File: src/rtl/requan_wb_fifo.sv
// requan_wb_fifo: writeback buffer between the requantizer datapath and the
// activation/SRAM writeback port. Each incoming lane is narrowed from IN_W to
// OUT_W bits on the write side. Up to DEPTH narrowed vectors are queued.
// The buffer also takes a global pipeline stall and a synchronous flush.
//
// Build option: define REQUAN_WB_CLAMP_EN to signed-saturate each lane to
// OUT_W bits. Without it, each lane is truncated to its low OUT_W bits.
module requan_wb_fifo #(
  parameter int LANES = 4,
  parameter int IN_W  = 16,
  parameter int OUT_W = 8,
  parameter int DEPTH = 4
) (
  input  logic                     clk_i,
  input  logic                     rst_i,
  input  logic                     stall_i,
  input  logic                     flush_i,
  input  logic                     in_valid_i,
  output logic                     in_ready_o,
  input  logic [LANES*IN_W-1:0]    in_data_i,
  output logic                     out_valid_o,
  input  logic                     out_ready_i,
  output logic [LANES*OUT_W-1:0]   out_data_o,
  output logic [$clog2(DEPTH+1)-1:0] count_o
);

  localparam int AW = $clog2(DEPTH);
  localparam int CW = $clog2(DEPTH+1);
  localparam int VW = LANES*OUT_W;
  localparam logic [CW-1:0] FULL_CNT = CW'(DEPTH);

  logic [VW-1:0] mem_q [DEPTH];
  logic [AW-1:0] wp_q, wp_d;
  logic [AW-1:0] rp_q, rp_d;
  logic [CW-1:0] count_q, count_d;
  logic [VW-1:0] wdata_s;
  logic          push_s;
  logic          pop_s;

`ifdef REQUAN_WB_CLAMP_EN
  // Signed saturation: in range only when the bits from the sign bit down to
  // bit OUT_W-1 all agree. Otherwise, clip toward the sign of the input.
  function automatic logic [OUT_W-1:0] clamp_lane(input logic [IN_W-1:0] v);
    logic [IN_W-OUT_W:0] upper;
    upper = v[IN_W-1:OUT_W-1];
    if ((&upper) || (~|upper)) begin
      return v[OUT_W-1:0];
    end else if (v[IN_W-1]) begin
      return {1'b1, {(OUT_W-1){1'b0}}};
    end else begin
      return {1'b0, {(OUT_W-1){1'b1}}};
    end
  endfunction

  for (genvar i = 0; i < LANES; i++) begin : g_lane
    assign wdata_s[i*OUT_W +: OUT_W] = clamp_lane(in_data_i[i*IN_W +: IN_W]);
  end
`else
  // Wrap-around narrowing: keep the low OUT_W bits of each lane.
  for (genvar i = 0; i < LANES; i++) begin : g_lane
    assign wdata_s[i*OUT_W +: OUT_W] = in_data_i[i*IN_W +: OUT_W];
    if (OUT_W < IN_W) begin : g_drop
      logic unused_hi_bits;
      assign unused_hi_bits = ^in_data_i[i*IN_W+OUT_W +: IN_W-OUT_W];
    end
  end
`endif

  // Handshake outputs depend only on registered occupancy plus stall/flush.
  assign in_ready_o  = !stall_i && !flush_i && (count_q != FULL_CNT);
  assign out_valid_o = !stall_i && (count_q != '0);
  assign out_data_o  = (count_q != '0) ? mem_q[rp_q] : '0;
  assign count_o     = count_q;

  assign push_s = in_valid_i && in_ready_o;
  assign pop_s  = out_valid_o && out_ready_i;

  // Next-state pointers and occupancy. Flush wins over any transfer.
  always_comb begin
    wp_d    = wp_q;
    rp_d    = rp_q;
    count_d = count_q;
    if (flush_i) begin
      wp_d    = '0;
      rp_d    = '0;
      count_d = '0;
    end else begin
      if (push_s) begin
        wp_d = wp_q + AW'(1);
      end else begin
        wp_d = wp_q;
      end
      if (pop_s) begin
        rp_d = rp_q + AW'(1);
      end else begin
        rp_d = rp_q;
      end
      case ({push_s, pop_s})
        2'b10:   count_d = count_q + CW'(1);
        2'b01:   count_d = count_q - CW'(1);
        default: count_d = count_q;
      endcase
    end
  end

  // Pointer and occupancy registers. Reset discards all entries at once.
  always_ff @(posedge clk_i or posedge rst_i) begin
    if (rst_i) begin
      wp_q    <= '0;
      rp_q    <= '0;
      count_q <= '0;
    end else begin
      wp_q    <= wp_d;
      rp_q    <= rp_d;
      count_q <= count_d;
    end
  end

  // Entry storage. It is written only on an accepted push and is never cleared.
  always_ff @(posedge clk_i) begin
    if (push_s) begin
      mem_q[wp_q] <= wdata_s;
    end
  end

endmodule

File: config.mk
export PLATFORM = ihp-sg13g2
export DESIGN_NAME = requan_wb_fifo
export DESIGN_NICKNAME = d
export VERILOG_FILES = /design/src/rtl/requan_wb_fifo.sv
export SDC_FILE = /design/constraint.sdc
export NUM_CORES = 1
export LEC_CHECK = 0
export ABC_CLOCK_PERIOD_IN_PS = 1300
export BUFFER_PORTS_ARGS = -buffer_cell sg13g2_buf_2
export CELL_PAD_IN_SITES_DETAIL_PLACEMENT = 1
export CELL_PAD_IN_SITES_GLOBAL_PLACEMENT = 1
export CORE_MARGIN = 25
export CORE_UTILIZATION = 48
export DETAILED_ROUTE_END_ITERATION = 10
export GPL_TIMING_DRIVEN = 0
export MAX_ROUTING_LAYER = Metal4
export PLACE_DENSITY = 0.79
export SYNTH_ARGS = -nofsm -noshare
export SYNTH_HDL_FRONTEND = slang
export SYNTH_SLANG_ARGS = --single-unit
File: constraint.sdc
create_clock -name clk_i -period 1.3 [get_ports clk_i]
set_input_delay 0.065 -clock clk_i [delete_from_list [all_inputs] [get_ports clk_i]]
set_output_delay 0.065 -clock clk_i [all_outputs]
set_load 0.1 [all_outputs]
==> parameters.txt <==
Parameter                              Value

CTS
  Number of levels in the clock H-tree    5
  Number of sinks handled by clock tree synthesis    between 100 and 150
  CTS root buffer    sg13g2_buf_8
  Clock tree from TritonCTS    built
  CTS max path bufs    3
  Clock latency on the worst-skew pair    ~0.37 ns
  Clock transition at the registers of the reported paths    around 0.030 ns
  TritonCTS Buffers    slightly below 50

Floorplan
  TAP cells    0
  Die height    203.9 um
  Number of top-level pins    about 110
  Die Footprint    between 40000 and 50000 um2
  Floorplan row count    40
  Core region area    roughly 23000 um2
  Effective utilization at floorplan    0.4908
  Die Width    roughly 200 um

Power and ir drop
  Largest vdd supply drop    7.959 mV
  Static Leakage    492.9 nW
  Power Dens Cells    around 800 nW/um2

Placement
  Pre-CTS WS    -0.4471 ns
  Post-DP HPWL    approximately 15000 um
  Dpl cell area    about 13000 um2
  Final GP Congestion    about 0.64
  Count of input and output buffers    72

Flow run
  Number of max-capacitance violations reported    0

Route
  Count of nets left with antenna violations after detail routing    0
  DRC violation count after routing    0
  Routed wire length    24970 um
  Length of the first detailed-routing pass in iterations    4
  Metal3 layer wire length in the routed design    about 9800 um
  Number of DRC markers in iteration 0    approximately 160
  Detailed-routing wirelength on Metal2    around 15000 um
  DR vias/cell    5.646
  DR WL/cell    33.24 um
  Total length of routed Metal4 wires    approximately 120 um
  DR vias    ~4200

Synthesis
  Library cells used by synthesis    29
  Area share of the largest cell type after synthesis    0.5821
  Complex-gate fraction of the synthesized area    0.007506
  Largest family of logic cells by synthesized area    multiplexers
  Synth Cell Area    11360 um2
  Fraction of the yosys area taken by sequential cells    0.5821
  Synth Area per Inst    about 28 um2
  Total number of yosys warnings    1
  Proportion of synthesized area in mux cells    0.3152
  Xor and xnor fraction of the mapped netlist area    0.002555
  Simple-gate share of the synthesized area    0.04982
  Library cell with the largest summed area after synthesis    sg13g2_dfrbpq_1
  Synth top area cells    sg13g2_dfrbpq_1 (58%), sg13g2_mux2_1 (20%), sg13g2_mux4_1 (11%)
  Number of storage elements in the synthesis netlist    around 140
  Post-Syn Instances    around 400
  Predominant post-synthesis flop cell    sg13g2_dfrbpq_1

GRT
  Maximum number of pins on one net before global-route repair    17
  Global-route usage over all layers    0.1070
  Total overflow reported by the global router    0
  Vias in the first global route    around 4700
  First-pass GRT wire length    ~36000 um
  Initial antenna violation count    0

Run status
  Violations in the final reports    max-fanout violations, negative setup slack
  Status    complete, but fails checks

Setup path
  Critical Path Source    count_o[0]
  Endpoint arrival time on the critical path    1.60 ns
  Flop2flop setup slack    -0.05 ns
  Worst R2R Start    count_o[0]
  Crit path required time    about 1.6 ns
  Critical-path cell with the highest stage delay    sg13g2_dfrbpq_2
  Worst Setup Start Kind    flip-flop
  Cells along the critical path    nand2b_2 > o21ai_1 > buf_4 > buf_8 > nor4_2 > buf_8 > buf_16 > buf_2 > mux2_1
  Sort of element at the end of the critical path    flip-flop
  Path type of the worst setup path    flip-flop to flip-flop
  Count of cells along the worst register-to-register path    9
  CP Max Fanout    5
  Most common cell type on the critical path    sg13g2_buf_8
  Endpoint of the most critical register-to-register path    mem_q[0][12]
  Largest incremental delay on the critical path    between 0.2 and 0.25 ns

Timing
  Final setup slack of the worst path    -0.04713 ns
  RSZ-0062 raised after global routing    true
  Worst-case clock skew    0.006571 ns
  Total count of max-transition violations in the final report    0
  Max Clock Freq    around 740 MHz
  Least-Margin Pin Slew    0.2263 ns
  Final number of hold-violating endpoints    0
  Setup violators final    56
  Worst hold margin    about 0.013 ns
  Final Critical Period    around 1.3 ns
  Post-route setup TNS    -1.288 ns
  Pins over their fanout limit    1
  Final clock period utilization by the worst path    1.036
  Headroom to the max-slew limit    0.9097

Final layout
  Final instance area    17080 um2
  Highest-count cells in the layout ignoring fill and taps    sg13g2_dfrbpq_1 (130), sg13g2_mux2_1 (128), sg13g2_tiehi (128)
  Most common library cell in the layout ignoring fill and taps    sg13g2_dfrbpq_1
  Number of antenna cells inserted    0
  Number of nets in the layout    816
  Share of post-route cells with drive strength above 1    0.3063
  Layout overhead on the synthesized area    50.35%

Worst hold path
  Hold-critical path endpoint    wp_q[1]
  Min-delay src    in_valid_i
  Worst min path class    input pin to flip-flop
  Number of stages on the worst hold path    4
[cells in the mapped netlist, drive strengths merged, types with 3 or more instances]
| cell | n |
|---|---|
| dfrbpq | 135 |
| mux4 | 32 |
| inv | 7 |
| o21ai | 4 |
| nand2b | 3 |
| nor3 | 5 |
| nand3b | 3 |
| mux2 | 130 |
| a21oi | 4 |
| nor2 | 9 |
| buf | 31 |
| nor2b | 32 |
[how the worst max path moves through the flow]
stage | end | depth (start not counted) | slack [ns]
finish | mem_q[0][12] | 9 | -0.05
global route | out_data_o[20] | 5 | -0.12
CTS | out_data_o[23] | 5 | -0.06
detailed placement | mem_q[0][5] | 9 | -0.45
global placement | mem_q[0][5] | 6 | -0.11
floorplan | mem_q[0][10] | 6 | -0.11
[sequential cells by signal, summed over array words and instances, names as in the netlist]
name     flops
mem_q      128
count_o      3
rp_q         2
wp_q         2
[per-stage QoR]
stage	power, W	cells	utilization
CTS	0.01326	727	0.7109
detailed placement	0.007782	627	0.5769
global placement	0.007730	605	0.5700
finish	0.01337	751	0.7379
global route	0.01374	751	0.7379
floorplan	0.007482	533	-
[power by group]
group / total, W / internal (W) / switching, W
Sequential: 0.00639 / 0.00623 / 0.000168
Combinational: 0.00173 / 0.000989 / 0.000744
Clock: 0.00524 / 0.00366 / 0.00158
Total: 0.0134 / 0.0109 / 0.00249
[kinds of logic (layout without fill, tap and decap cells)]
family	after synthesis	count (layout)
and+or+nand+nor	59	59
DFF	135	135
AOI/OAI and AO/OA	9	9
xor gates and xnor gates	2	2
muxes	162	162
other	1	128
buffers and inverters	38	256
[critical path, delay by kind of cell (launching register included)]
| family | cells | cell delay (ns) |
|---|---|---|
| flip-flops | 1 | 0.21 |
| AO/OA/AOI/OAI | 1 | 0.08 |
| buffers and inverters | 5 | 0.52 |
| AND/OR/NAND/NOR | 2 | 0.27 |
| multiplexers | 1 | 0.16 |
[cell type report]
| class | instances | area, um2 |
|---|---|---|
| plain buffers | 29 | 720.3 |
| clock buffers | 49 | 1504 |
| tie cells | 128 | 929.0 |
| fillers | 1129 | 6069 |
| clock inverters | 7 | 38.10 |
| repair buffers | 164 | 2827 |
| flip-flops and latches | 135 | 6623 |
| multi-input cells | 232 | 4389 |
| inverters | 7 | 52.62 |
[timing repair]
action / 4_1_cts / 5_1_grt
pin swaps: 1 / 2
gates cloned: 0 / 0
setup endpoints to repair: 138 / 114
hold buffers: 36 / 1
setup buffers: 10 / 23
hold endpoints to repair: 130 / 1
gates resized for setup: 142 / 38
[per-layer routing]
layer | up-vias | track usage | part of all wire
Metal3 | 24 | 0.1128 | 0.39
Metal2 | 2030 | 0.2057 | 0.60
Metal5 | - | - | 0
Metal4 | 0 | 0.0008437 | 0.0046
Metal1 | 2186 | - | -
No activity file was read; power rests on OpenSTA's default activity.
